`config.mk`:
```
export PLATFORM = ihp-sg13g2
export DESIGN_NAME = morse_tx_param
export DESIGN_NICKNAME = d
export VERILOG_FILES = /design/src/rtl/morse_tx_param.sv
export SDC_FILE = /design/constraint.sdc
export NUM_CORES = 1
export LEC_CHECK = 0
export ABC_AREA = 0
export BUFFER_PORTS_ARGS = -buffer_cell sg13g2_buf_2
export CAP_MARGIN = 20
export CORE_MARGIN = 20
export CORE_UTILIZATION = 50
export CTS_CLUSTER_DIAMETER = 30
export CTS_CLUSTER_SIZE = 6
export DETAILED_ROUTE_END_ITERATION = 10
export GPL_TIMING_DRIVEN = 0
export PLACE_DENSITY = 0.72
export SLEW_MARGIN = 15
export SYNTH_ARGS = -nofsm -noshare
export SYNTH_HDL_FRONTEND = slang
export SYNTH_SLANG_ARGS = --single-unit
```
`constraint.sdc`:
```
create_clock -name clock -period 1.5 [get_ports clock]
set_input_delay 0 -clock clock [delete_from_list [all_inputs] [get_ports clock]]
set_output_delay 0 -clock clock [all_outputs]
set_load 0.02 [all_outputs]
```
`src/rtl/morse_tx_param.sv`:
```
// Morse letter transmitter: plays an MSB-first lit/dark pattern of programmable length
// on morse_out, one bit per TICK_DIV clocks, then a dark inter-letter gap.
module morse_tx_param #(
    parameter int PATTERN_W = 16,
    parameter int LEN_W     = 5,
    parameter int TICK_DIV  = 25000000,
    parameter int GAP_TICKS = 3
) (
    input  logic                 clock,
    input  logic                 reset,
    input  logic                 start,
    input  logic [PATTERN_W-1:0] pattern,
    input  logic [LEN_W-1:0]     length,
    input  logic                 repeat_en,
    input  logic                 abort,
    output logic                 ready,
    output logic                 busy,
    output logic                 done,
    output logic                 morse_out,
    output logic [1:0]           state_dbg
);

    localparam int PRESC_W = $clog2(TICK_DIV);
    localparam int GAP_W   = $clog2(GAP_TICKS + 1);
    localparam logic [PRESC_W-1:0] RELOAD   = PRESC_W'(TICK_DIV - 1);
    localparam logic [GAP_W-1:0]   GAP_INIT = GAP_W'(GAP_TICKS);
    localparam logic [LEN_W-1:0]   MAX_LEN  = LEN_W'(PATTERN_W);

    typedef enum logic [1:0] {
        IDLE = 2'd0,
        SEND = 2'd1,
        GAP  = 2'd2,
        FIN  = 2'd3
    } state_t;

    state_t               state, state_n;
    logic [PRESC_W-1:0]   presc, presc_n;
    logic [PATTERN_W-1:0] shreg, shreg_n;
    logic [PATTERN_W-1:0] hold, hold_n;
    logic [LEN_W-1:0]     len, len_n;
    logic [LEN_W-1:0]     remaining, remaining_n;
    logic [GAP_W-1:0]     gap_cnt, gap_cnt_n;
    logic                 morse_q, morse_n;
    logic                 tick;
    logic [LEN_W-1:0]     len_clamped;

    assign tick        = (presc == '0);
    assign len_clamped = (length > MAX_LEN) ? MAX_LEN : length;

    always_ff @(posedge clock or negedge reset) begin
        if (!reset) begin
            state     <= IDLE;
            presc     <= '0;
            shreg     <= '0;
            hold      <= '0;
            len       <= '0;
            remaining <= '0;
            gap_cnt   <= '0;
            morse_q   <= 1'b0;
        end else begin
            state     <= state_n;
            presc     <= presc_n;
            shreg     <= shreg_n;
            hold      <= hold_n;
            len       <= len_n;
            remaining <= remaining_n;
            gap_cnt   <= gap_cnt_n;
            morse_q   <= morse_n;
        end
    end

    always_comb begin
        state_n     = state;
        presc_n     = presc;
        shreg_n     = shreg;
        hold_n      = hold;
        len_n       = len;
        remaining_n = remaining;
        gap_cnt_n   = gap_cnt;
        morse_n     = morse_q;

        case (state)
            IDLE: begin
                morse_n = 1'b0;
                if (start && !abort) begin
                    shreg_n     = pattern;
                    hold_n      = pattern;
                    len_n       = len_clamped;
                    remaining_n = len_clamped;
                    presc_n     = RELOAD;
                    if (len_clamped == '0) begin
                        state_n = FIN;
                    end else begin
                        state_n = SEND;
                        morse_n = pattern[PATTERN_W-1];
                    end
                end
            end
            SEND: begin
                if (tick) begin
                    presc_n     = RELOAD;
                    shreg_n     = shreg << 1;
                    remaining_n = remaining - LEN_W'(1);
                    if (remaining == LEN_W'(1)) begin
                        state_n   = GAP;
                        gap_cnt_n = GAP_INIT;
                        morse_n   = 1'b0;
                    end else begin
                        morse_n = shreg[PATTERN_W-2];
                    end
                end else begin
                    presc_n = presc - PRESC_W'(1);
                end
            end
            GAP: begin
                morse_n = 1'b0;
                if (tick) begin
                    presc_n   = RELOAD;
                    gap_cnt_n = gap_cnt - GAP_W'(1);
                    if (gap_cnt == GAP_W'(1)) begin
                        // repeat_en is only looked at here, at the close of the gap
                        if (repeat_en) begin
                            state_n     = SEND;
                            shreg_n     = hold;
                            remaining_n = len;
                            morse_n     = hold[PATTERN_W-1];
                        end else begin
                            state_n = FIN;
                        end
                    end
                end else begin
                    presc_n = presc - PRESC_W'(1);
                end
            end
            FIN: begin
                state_n = IDLE;
                presc_n = '0;
                morse_n = 1'b0;
            end
            default: begin
                state_n = IDLE;
                morse_n = 1'b0;
            end
        endcase

        if (abort && state != IDLE) begin
            state_n = IDLE;
            presc_n = '0;
            morse_n = 1'b0;
        end
    end

    assign ready     = (state == IDLE);
    assign busy      = ~ready;
    // an abort arriving in FIN cancels the completion pulse in the same cycle
    assign done      = (state == FIN) && !abort;
    assign morse_out = morse_q;
    assign state_dbg = state;

endmodule

```
* Word level (Yosys, flattened, before mapping)
Index checks and enable logic that the tools add are counted.
Word-level totals: bits in registers 71, input port bits 26, output and inout port bits 6, logic and storage cells 83
Cells by class: add/subtract/negate cells 3, order comparisons 1, eq/ne operators 16, multiplexer cells 39, bitwise gates (word level) 1, reductions and logical operators 15
Operators by type and width (count):
- 2-to-1 mux 15 bit | 5
- 2-to-1 mux 25 bit | 3
- case mux 25 bit (3 select lines) | 1
- case mux 15 bit (3 select lines) | 1
- 2-to-1 mux 5 bit | 6
- logical NOT 25 bit | 1
- subtractor 25 x 1 -> 25 bit, second input constant | 1
- 2-to-1 mux 2 bit | 11
- case mux 5 bit (3 select lines) | 1
- != test 3 bit, second input constant | 4
- != test 2 bit, second input constant | 5
- 2-to-1 mux 1 bit | 8
- case mux 2 bit (4 select lines) | 1
- AND reduction 6 bit | 1
- == test 5 x 1 -> 1 bit, second input constant | 1
- > comparator 5 bit, second input constant | 1
- logical NOT 5 bit | 1
- AND reduction 5 bit | 1
- subtractor 5 x 1 -> 5 bit, second input constant | 1
- == test 2 x 1 -> 1 bit, second input constant | 2
- == test 2 bit, second input constant | 2
- case mux 1 bit (4 select lines) | 1
- case mux 2 bit (2 select lines) | 1
- AND reduction 4 bit | 1
- 11 further kinds | 14

* Depth between registers and ports, before layout
Gate-level depths: netlist of run 1.
word-level depth 7, depth in mapped cells 11, mapped depth without buffers 6

* Worst setup path after synthesis of run 1
Ideal clock, no wire load.
path kind reg-to-reg, start point register state[1] (netlist: state_dbg[1]), end point register hold[13], setup time 122 ps, data arrival time 1353 ps, required time 1378 ps, path slack 25 ps, stages on the path, launching flop included 9, path buffers 5, period minus slack after synthesis 1475 ps, cell sequence dfrbpq_1 -> buf_2 -> or2_1 -> buf_1 -> buf_1 -> or2_1 -> buf_1 -> buf_1 -> mux2_1
Between the ends: word-level cells in the longest chain between the ends 2
Ends and longest elaborated chain:
- start, declared | RTL line 36 | state_t state, state_n;
- start signal, assigned | RTL line 61 | state <= state_n;
- logical NOT 2 bit | RTL line 82 | case (state)
- AND reduction 2 bit (no line)
- end signal, assigned | RTL line 64 | hold <= hold_n;
- end, declared | RTL line 39 | logic [PATTERN_W-1:0] hold, hold_n;
Every way passes these cells. A chain may end at the register's enable or synchronous reset.

* Final worst setup path of run 1
start point register presc[3], end point register remaining[1]
Between the ends: word-level cells in the longest chain between the ends 3, elaborated cells between the ends (all ways) 4, those cells by class eq/ne: 2; reduce/logical: 2
Ends and longest elaborated chain:
- start, declared | RTL line 37 | logic [PRESC_W-1:0] presc, presc_n;
- start signal, assigned | RTL line 62 | presc <= presc_n;
- logical NOT 25 bit * | RTL line 47 | assign tick = (presc == '0);
- != test 2 bit (no line)
- AND reduction 6 bit (no line) *
- end signal, assigned | RTL line 66 | remaining <= remaining_n;
- end, declared | RTL line 41 | logic [LEN_W-1:0] remaining, remaining_n;
Every way passes the cells marked *; elsewhere a longest branch is shown, timed or not.

==> results of run 1 <==
-- power by group through the flow --
stage                     logic (mW)  clock network [mW]  registers (mW)
after detailed placement        3.23                   0            4.06
after global placement          2.97                   0            4.02
after floorplan                 2.33                   0            3.96
final                           3.78                1.37            4.08
after CTS                       3.70                1.39            4.06
after global routing            4.09                1.47            4.14
-- worst paths after layout --
| path | from | to | slack [ns] | cells past startpoint |
|---|---|---|---|---|
| setup / recovery | presc[3]$_DFFE_PN0P_ | remaining[1]$_DFFE_PN0P_ | 0.02 | 10 |
| hold / removal | reset | shreg[10]$_DFFE_PN0P_ | 0.05 | 2 |
| setup reg to reg | presc[3]$_DFFE_PN0P_ | remaining[1]$_DFFE_PN0P_ | 0.02 | 10 |
| hold reg to reg | len[3]$_DFFE_PN0P_ | len[3]$_DFFE_PN0P_ | 0.29 | 2 |
| max in group asynchronous | reset | hold[9]$_DFFE_PN0P_ | 0.84 | 4 |
| min in group clock | start | presc[1]$_DFFE_PN0P_ | 0.07 | 6 |
-- layer usage --
| metal | vias to the layer above | global-route usage | routed length (um) |
|---|---|---|---|
| Metal5 | - | 0 | 106 |
| Metal4 | 9 | 0.00323 | 1200 |
| Metal3 | 199 | 0.139 | 7440 |
| Metal2 | 1938 | 0.229 | 8940 |
| Metal1 | 2035 | - | - |
-- what timing repair did --
| action | 4_1_cts | 5_1_grt |
|---|---|---|
| hold buffers | 22 | 0 |
| gates resized for setup | 47 | 29 |
| hold endpoints to repair | 24 | 0 |
| setup buffers | 21 | 7 |
| gates cloned | 0 | 0 |
| endpoints found under the setup margin | 69 | 59 |
| pin swaps | 8 | 13 |
-- registers in the layout (all words and copies together), names as in the netlist --
signal and cells:
gap_cnt 2, state_dbg 2, shreg 15, morse_out 1, len 5, remaining 5
presc 25, hold 16
-- worst max-delay path, stage by stage (launching register included) --
cell and delay (ns):
dfrbpq_1 0.20, nor4_2 0.19, buf_2 0.13, nand3_1 0.08
buf_4 0.10, o21ai_1 0.12, a21o_1 0.16, buf_8 0.09
buf_16 0.07, buf_16 0.07, mux2_1 0.15
-- cells by family (layout without fill, tap and decap cells) --
family                 Yosys count  in the layout  share of synthesized area
AND/OR/NAND/NOR                165            165                      0.194
multiplexers                    58             58                      0.136
XOR/XNOR                         1              1                    0.00187
AO/OA/AOI/OAI                  127            127                      0.162
buffers and inverters           53            195                     0.0574
flip-flops                      71             71                      0.449
-- synth_stat cells (8+ instances only) --
master	number	area [um2]
a21oi_1	41	372
a21o_1	14	178
mux2_1	58	1050
a221oi_1	8	116
nand3_1	13	118
nand2b_1	29	263
nor4_1	10	109
nor3_1	18	163
dfrbpq_1	71	3480
buf_1	35	254
inv_1	12	65.3
o21ai_1	58	526
nor2_1	33	240
nand2_1	28	203
-- per-stage QoR --
| step | utilization | setup TNS (ns) |
|---|---|---|
| after floorplan | - | 0 |
| after global placement | 0.533 | -6.94 |
| after detailed placement | 0.554 | -27.78 |
| after CTS | 0.633 | -0.149 |
| after global routing | 0.639 | -0.537 |
| final | 0.639 | 0 |
-- layout make-up --
class                      count  area (um2)
buffer                        36         365
timing repair buffer         121        1330
multi-input combinational    351        3900
clock inverter                 9        49.0
sequential                    71        3500
inverter                      12        67.1
fill                         745        5440
clock buffer                  17         392
==> summary.md, run 1 <==
| Metric | Value |
|---|---|
| Status | complete, but fails checks |
| Violated checks | max-fanout violations |
| Final Instance Area | 9600 um2 |
| Final worst path period share | 0.990 |
| Via Count | 4181 |
| Placement Setup Slack | -0.966 ns |
| Largest net degree at the start of global routing | 17 |
| Share of post-route cells with drive strength above 1 | 0.177 |
| Most frequent cells in the layout | buf_1, dfrbpq_1, mux2_1, o21ai_1, buf_2 |
| Final HPWL DP | 12700 um |
| Initial core utilization | 0.515 |
| Sw frac | 0.310 |
| CP required | 1.71 ns |
| Setup Skew | 0.00379 ns |
| Routed len/inst | 28.7 um |
| # diodes | 0 |
| Static leakage | 409 nW |
| Seq pwr share | 0.442 |
| CTS Buf Count | 17 |
| CTS H-tree depth | 4 |
| Total wire length | 17700 um |
| Die extent in x | 164 um |
| Die Ht | 164 um |
| Hold Crit Class | in -> async |
| # rows | 32 |
| Vias in the first global route | 4155 |
| Post-placement cell area | 8330 um2 |
| Data arrival, critical path | 1.70 ns |
| DR DRC count | 0 |
| Worst Tran Pin Value | 0.266 ns |
| Sink Count | 71 |
| Placed Instances | 548 |
| N_taps | 0 |
| Placer congestion estimate | 0.476 |
| CP Capture Type | flop |
| Iter 0 DRT Violations | 315 |
| Switching pwr | 2.86 mW |
| Final min period | 1.48 ns |
| Die area | 27100 um2 |
| CTS root buf | buf_4 |
| Syn Inst Count | 475 |
| Maxcap violations | 0 |
| F_max | 674 MHz |
| Clock-pin slew on the worst setup and hold paths | 0.03 ns |
| Setup violations, final | 0 |
| Clk pwr share | 0.148 |
| Power Internal | 6.37 mW |
| Syn_area_per_cell | 16.3 um2 |
| Drt pass-1 iters | 5 |
| Final std cells w/o fill | 617 |
| Final hold vios | 0 |
| Fin worst setup slack | 0.0153 ns |
| Synth warn | 1 |
| Post-synth cell types | 30 |
| Overall Power | 9.23 mW |
| RSZ-0062 raised after global routing | yes |
| Setup Crit Path Kind | reg -> reg |
| Core Region | 15000 um2 |
| PD cells | 961 nW/um2 |
| IO buf count | 30 |
| Grt total ovfl | 0 |
| First-pass GRT wire length | 27600 um |
| CTS tree | done |
| Syn nets | 501 |
| Antenna violations before repair | 0 |
| Synthesized flop and latch total | 71 |
| CP max FO | 7 |
| Via density | 6.78 |
| Combinational share of power | 0.410 |
| Layout Nets | 636 |
| Total track usage | 0.0903 |
| Max_slew headroom | 0.894 |
| Mapped Area | 7750 um2 |
| I/O pin count | 32 |
| Worst Hold Slack | 0.0509 ns |
| Worst-Skew Late Latency | 0.33 ns |
| Max-fanout violation count | 1 |
| Most common cell after layout, fill and taps aside | buf_1 |
| Area growth syn-to-layout | 23.9% |
| Clock Tree Buf Depth | 2 |
| Maximum vdd drop | 13.9 mV |
| Routed Antenna Nets | 0 |
| Main synth FF type | dfrbpq_1 |
| Register area share after synthesis | 0.449 |
| Pins Over Slew Limit | 0 |
| Critical Path Start Type | flop |
Note: power is estimated with default switching activity, not from simulation.
==> run 2, diff against run 1 <==
--- a/config.mk
+++ b/config.mk
@@ -15,6 +15,7 @@
 export DETAILED_ROUTE_END_ITERATION = 10
 export GPL_TIMING_DRIVEN = 0
 export PLACE_DENSITY = 0.72
+export SETUP_SLACK_MARGIN = 0.05
 export SLEW_MARGIN = 15
 export SYNTH_ARGS = -nofsm -noshare
 export SYNTH_HDL_FRONTEND = slang
==> run 2 against run 1 <==
Effect of this change:
- the run ends with max-fanout violations, negative setup slack unresolved
- global-route usage grew 0.059 points
- worst hold slack gained 0.023 ns
- critical path type unchanged
- highest routed layer unchanged
- cell area grew 2.0%
- flip-flop and latch count is the same
- largest power group unchanged
- final cell count grew 0.32%
==> summary.md, run 2 (synthesized netlist as in run 1, its figures left out) <==
| Metric | Value |
|---|---|
| R2r startpoint | state_dbg[0]$_DFFE_PN0P_ |
| Die extent in x | 164 um (unchanged) |
| Clock-pin slew on the worst setup and hold paths | 0.03 ns (about the same) |
| N_taps | 0 (unchanged) |
| Drt pass-1 iters | 4 (-1) |
| Grt total ovfl | 0 (unchanged) |
| Setup Crit Path Kind | reg -> reg |
| CP required | 1.72 ns (about the same) |
| Worst Hold Slack | 0.0734 ns (+0.0225 ns) |
| Most frequent cells in the layout | buf_1, dfrbpq_1, mux2_1, o21ai_1, buf_2 |
| Layout Nets | 638 (+0.31%) |
| Area growth syn-to-layout | 26.4% |
| Metal4 WL | 938 um (-22%) |
| Placer congestion estimate | 0.479 (+0.53%) |
| Die Ht | 164 um (unchanged) |
| Final HPWL DP | 12400 um (-2.3%) |
| Metal3 wire length | 7800 um (+4.9%) |
| Routed len/inst | 29.1 um (+1.5%) |
| Vias in the first global route | 4162 (+0.17%) |
| Fin worst setup slack | -0.0419 ns (-0.0571 ns) |
| Total track usage | 0.0909 (+0.000594) |
| Setup Skew | 0.00328 ns (-0.000503 ns) |
| Worst-Skew Late Latency | 0.34 ns (about the same) |
| PD cells | 961 nW/um2 (about the same) |
| I/O pin count | 32 (unchanged) |
| Largest register by flop count | presc |
| Max-fanout violation count | 1 (unchanged) |
| Slowest CP cell | dfrbpq_2 |
| Hold path start | start |
| Die area | 27100 um2 (unchanged) |
| Clk pwr share | 0.145 (-0.003) |
| Final min period | 1.54 ns (+0.0571 ns) |
| Total wire length | 18000 um (+1.8%) |
| Via density | 6.83 (+0.80%) |
| Largest net degree at the start of global routing | 17 (unchanged) |
| Final worst path period share | 1.03 (+0.0381) |
| Core Region | 15000 um2 (unchanged) |
| Biggest regs | presc (25), hold (16), shreg (15) |
| CP most frequent cell | buf_16 |
| Clock Tree Buf Depth | 2 (unchanged) |
| CTS H-tree depth | 4 (unchanged) |
| Share of post-route cells with drive strength above 1 | 0.204 (+0.0269) |
| Violated checks | max-fanout violations, negative setup slack |
| # rows | 32 (unchanged) |
| Overall Power | 9.42 mW (+2.0%) |
| Antenna violations before repair | 0 (unchanged) |
| CP max FO | 8 (+1) |
| Metal2 Wirelength | 9230 um (+3.3%) |
| Sw frac | 0.309 (-0.00135) |
| RSZ-0062 raised after global routing | yes |
| TNS Setup | -0.352 ns (-0.352 ns) |
| F_max | 649 MHz (-3.7%) |
| Maximum vdd drop | 43.1 mV (+210%) |
| Hold Crit Class | in -> reg |
| CP Capture Type | flop |
| IO buf count | 30 (unchanged) |
| Highest routed metal layer | Metal5 |
| Switching pwr | 2.91 mW (+1.6%) |
| Data arrival, critical path | 1.76 ns (+0.06 ns) |
| Seq pwr share | 0.434 (-0.008) |
| Initial core utilization | 0.515 (unchanged) |
| Status | complete, but fails checks |
| Max_slew headroom | 0.884 (-0.00999) |
| Routed Antenna Nets | 0 (unchanged) |
| Iter 0 DRT Violations | 354 (+12%) |
| Critical Path Start Type | flop |
| Pins Over Slew Limit | 0 (unchanged) |
| First-pass GRT wire length | 27700 um (+0.44%) |
| Final hold vios | 0 (unchanged) |
| # diodes | 0 (unchanged) |
| CTS Buf Count | 17 (unchanged) |
| Setup violations, final | 15 (+15) |
| Most common cell after layout, fill and taps aside | buf_1 |
| CTS tree | done |
| Critical Path, Cell by Cell | buf_1 -> buf_4 -> inv_1 -> buf_2 -> a21oi_1 -> a21o_1 -> buf_8 -> buf_16 -> buf_16 -> buf_16 -> mux2_1 |
| Worst Setup SP | state_dbg[0]$_DFFE_PN0P_ |
| Sink Count | 71 (unchanged) |
| Max reg flops | 25 (unchanged) |
| CTS root buf | buf_4 |
| Maxcap violations | 0 (unchanged) |
| Worst Tran Pin Value | 0.291 ns (+0.0250 ns) |
| Crit-path max cell delay | 0.22 ns (+0.02 ns) |
| Power Internal | 6.51 mW (+2.2%) |
| Static leakage | 409 nW (about the same) |
| Via Count | 4228 (+1.1%) |
| Combinational share of power | 0.422 (+0.012) |
| DR DRC count | 0 (unchanged) |
-- run 2: cell count changes in the layout (fill, tap and decap cells not counted), sizes merged --
cell         before  now
dlygate4sd3      22   21
buf             152  155
-- run 2: worst max-delay path, delay by kind of cell, from the launching register on --
kind	cells	cell delay [ns]
AO/OA/AOI/OAI	2	0.28
buffers and inverters	8	0.76
flip-flops	1	0.22
multiplexers	1	0.15
-- run 2: worst paths after layout --
check,slack [ns],endpoint,cells after the start
max,-0.04,shreg[14]$_DFFE_PN0P_,11
min,0.07,presc[1]$_DFFE_PN0P_,6
max reg2reg,-0.04,shreg[14]$_DFFE_PN0P_,11
min reg2reg,0.29,len[0]$_DFFE_PN0P_,2
max in group asynchronous,0.92,presc[24]$_DFFE_PN0P_,4
min in group asynchronous,0.18,shreg[4]$_DFFE_PN0P_,3
-- run 2: metal layers --
metal	up-vias	track usage
Metal1	2034	-
Metal2	1998	0.226
Metal3	190	0.143
Metal4	6	0.00391
Metal5	-	0
-- run 2: stage by stage --
step | area [um2] | setup WS (ns) | instances | util
global placement | 8040 | -0.195 | 505 | 0.535
floorplan | 7770 | 0.0580 | 475 | -
CTS | 9500 | -0.0501 | 611 | 0.632
detailed placement | 8340 | -0.955 | 547 | 0.555
global route | 9800 | -0.109 | 619 | 0.652
finish | 9800 | -0.0419 | 619 | 0.652
-- run 2: power groups by stage --
stage / logic (mW) / registers (mW) / clock network, mW
floorplan: 2.34 / 3.97 / 0
global placement: 2.99 / 4.03 / 0
detailed placement: 3.21 / 4.06 / 0
CTS: 3.64 / 4.05 / 1.37
global route: 4.27 / 4.15 / 1.44
finish: 3.97 / 4.08 / 1.36
-- run 2: final cells by class --
class                      instances  area [um2]
buffer                            37         394
multi-input combinational        351        3940
timing repair buffer             122        1450
inverter                          12        67.1
clock inverter                     9        49.0
clock buffer                      17         392
fill                             706        5240
sequential                        71        3500
-- run 2: timing repair --
action	4_1_cts	5_1_grt
hold buffers	21	0
gates resized for setup	47	47
setup buffers	19	13
cloned	0	0
hold endpoints to repair	23	0
endpoints found under the setup margin	68	62
pin swaps	9	21
==> run 3, diff against run 2 <==
--- a/config.mk
+++ b/config.mk
@@ -15,7 +15,7 @@
 export DETAILED_ROUTE_END_ITERATION = 10
 export GPL_TIMING_DRIVEN = 0
 export PLACE_DENSITY = 0.72
-export SETUP_SLACK_MARGIN = 0.05
+export SETUP_SLACK_MARGIN = 0.5
 export SLEW_MARGIN = 15
 export SYNTH_ARGS = -nofsm -noshare
 export SYNTH_HDL_FRONTEND = slang
==> run 3 against run 2 <==
Effect of this change:
- the flow still finishes with violations (max-fanout violations, negative setup slack)
- critical path type unchanged
- wire length increased by 15%
- largest cell class unchanged
- maximum frequency fell by 9.1%
- cell area increased by 15%
- first-iteration DRC count increased by 9.9%
- register-to-register slack worse by 0.15 ns
- total power grew 19%
==> summary.md, run 3 (synthesized netlist as in run 1, its figures left out) <==
| Metric | Value |
|---|---|
| Vias in the first global route | 4373 (+5.1%) |
| Worst Tran Pin Value | 0.327 ns (+0.0359 ns) |
| Sink Count | 71 (unchanged) |
| CTS H-tree depth | 4 (unchanged) |
| Maxcap violations | 0 (unchanged) |
| CP required | 1.72 ns (about the same) |
| Final HPWL DP | 12600 um (+1.8%) |
| Pins Over Slew Limit | 0 (unchanged) |
| Static leakage | 363 nW (-11%) |
| CP Capture Type | flop |
| CTS root buf | buf_4 |
| Max_slew headroom | 0.870 (-0.0143) |
| Setup violations, final | 37 (+22) |
| Data arrival, critical path | 1.92 ns (+0.16 ns) |
| Post-placement cell area | 8500 um2 (+1.9%) |
| Placement Setup Slack | -0.881 ns (+0.0747 ns) |
| Worst Setup SP | presc[21]$_DFFE_PN0P_ |
| Area growth syn-to-layout | 45.8% |
| Violated checks | max-fanout violations, negative setup slack |
| DR DRC count | 0 (unchanged) |
| Initial core utilization | 0.515 (unchanged) |
| Drt pass-1 iters | 4 (unchanged) |
| Largest net degree at the start of global routing | 17 (unchanged) |
| Metal3 wire length | 8650 um (+11%) |
| Largest register by flop count | presc |
| # rows | 32 (unchanged) |
| Biggest regs | presc (25), hold (16), shreg (15) |
| Final min period | 1.70 ns (+0.155 ns) |
| Placed Instances | 546 (-0.18%) |
| N_taps | 0 (unchanged) |
| Antenna violations before repair | 0 (unchanged) |
| Clock-pin slew on the worst setup and hold paths | 0.04 ns (about the same) |
| Final std cells w/o fill | 660 (+6.6%) |
| F_max | 589 MHz (-9.1%) |
| Setup Skew | 0.00595 ns (+0.00267 ns) |
| Max-fanout violation count | 1 (unchanged) |
| Final hold vios | 0 (unchanged) |
| Final worst path period share | 1.13 (+0.103) |
| Via density | 6.80 (-0.40%) |
| Placer congestion estimate | 0.489 (+2.2%) |
| Final Instance Area | 11300 um2 (+15%) |
| Max reg flops | 25 (unchanged) |
| Clock Tree Buf Depth | 2 (unchanged) |
| CTS tree | done |
| Iter 0 DRT Violations | 389 (+9.9%) |
| Status | complete, but fails checks |
| Layout Nets | 674 (+5.6%) |
| Metal4 WL | 1870 um (+99%) |
| Share of post-route cells with drive strength above 1 | 0.256 (+0.0525) |
| Hold path start | abort |
| Worst-Skew Late Latency | 0.34 ns (about the same) |
| Core Region | 15000 um2 (unchanged) |
| CTS Buf Count | 17 (unchanged) |
| Routed Antenna Nets | 0 (unchanged) |
| FILL cells | 566 (-20%) |
| Metal2 Wirelength | 10200 um (+10%) |
| Overall Power | 11.2 mW (+19%) |
| I/O pin count | 32 (unchanged) |
| Routed len/inst | 31.5 um (+8.2%) |
| Die Ht | 164 um (unchanged) |
| First-pass GRT wire length | 29300 um (+5.7%) |
| Setup Crit Path Kind | reg -> reg |
| Final Util | 0.751 (+0.0998) |
| Critical Path Start Type | flop |
| Total wire length | 20800 um (+15%) |
| # diodes | 0 (unchanged) |
| Total track usage | 0.0964 (+0.00550) |
| CP max FO | 6 (-2) |
| Hold Crit Class | in -> reg |
| Most frequent cells in the layout | buf_1, dfrbpq_1, mux2_1, o21ai_1, buf_8 |
| Die extent in x | 164 um (unchanged) |
| Grt total ovfl | 0 (unchanged) |
| Maximum vdd drop | 21.8 mV (-50%) |
| PD cells | 993 nW/um2 (+3.4%) |
| Die area | 27100 um2 (unchanged) |
| Fin worst setup slack | -0.196 ns (-0.155 ns) |
| Via Count | 4490 (+6.2%) |
| Most common cell after layout, fill and taps aside | buf_1 |
| RSZ-0062 raised after global routing | yes |
| IO buf count | 30 (unchanged) |
| R2r startpoint | presc[21]$_DFFE_PN0P_ |
## run 3: cell count changes in the layout (fill, tap and decap cells not counted), moves of 3 or more
cell,change
dfrbpq_2,-6
a21oi_1,-9
a21oi_2,+9
buf_2,-11
nor2_2,+5
buf_16,+23
nand2_2,+3
nor2_1,-5
nand2_1,-3
buf_1,+15
buf_8,+16
dfrbpq_1,+6
## run 3: layout make-up
class | instances | area (um2) | share of cell area
Buffer | 41 | 835 | 0.0739
Multi-Input combinational cell | 351 | 4050 | 0.358
Clock inverter | 9 | 49.0 | 0.00434
Sequential cell | 71 | 3490 | 0.309
Timing Repair Buffer | 154 | 2380 | 0.210
Clock buffer | 22 | 428 | 0.0379
Inverter | 12 | 72.6 | 0.00642
## run 3: critical path, cell delays in order (launching register included)
cell      delay, ns
dfrbpq_1       0.24
nor4_2         0.26
nand4_1        0.20
buf_2          0.14
o21ai_1        0.13
a21o_1         0.16
buf_8          0.09
buf_16         0.07
buf_1          0.08
buf_8          0.07
mux2_1         0.14
## run 3: through the flow
step                      TNS, ns  hold slack [ns]
after floorplan                 0           0.0970
after global placement      -1.58            0.194
after detailed placement   -17.03            0.202
after CTS                  -0.411          0.00446
after global routing        -6.33           0.0112
final                       -4.27           0.0257
## run 3: routing by layer
metal,part of all wire,global-route usage,vias up
Metal1,-,-,2118
Metal2,0.49,0.243,2121
Metal3,0.42,0.148,245
Metal4,0.090,0.00595,6
Metal5,0.0031,0,-
## run 3: what timing repair did
item,in CTS,in global routing
hold buffers,21,0
gates resized for setup,122,61
setup endpoints to repair,74,74
setup buffers,43,19
pin swaps,22,34
hold endpoints to repair,23,0
## run 3: path summary, 6_finish.rpt
kind,cells past startpoint,to,slack [ns]
setup / recovery,10,shreg[0]$_DFFE_PN0P_,-0.20
hold / removal,4,presc[0]$_DFFE_PN0P_,0.03
setup reg to reg,10,shreg[0]$_DFFE_PN0P_,-0.20
hold reg to reg,2,len[0]$_DFFE_PN0P_,0.30
max in group asynchronous,4,len[0]$_DFFE_PN0P_,0.88
min in group asynchronous,3,presc[22]$_DFFE_PN0P_,0.17
## run 3: power breakdown
part | switching (mW) | total (mW) | internal [mW]
Clock | 0.568 | 1.43 | 0.859
Sequential | 0.380 | 4.08 | 3.70
Combinational | 2.48 | 5.72 | 3.24
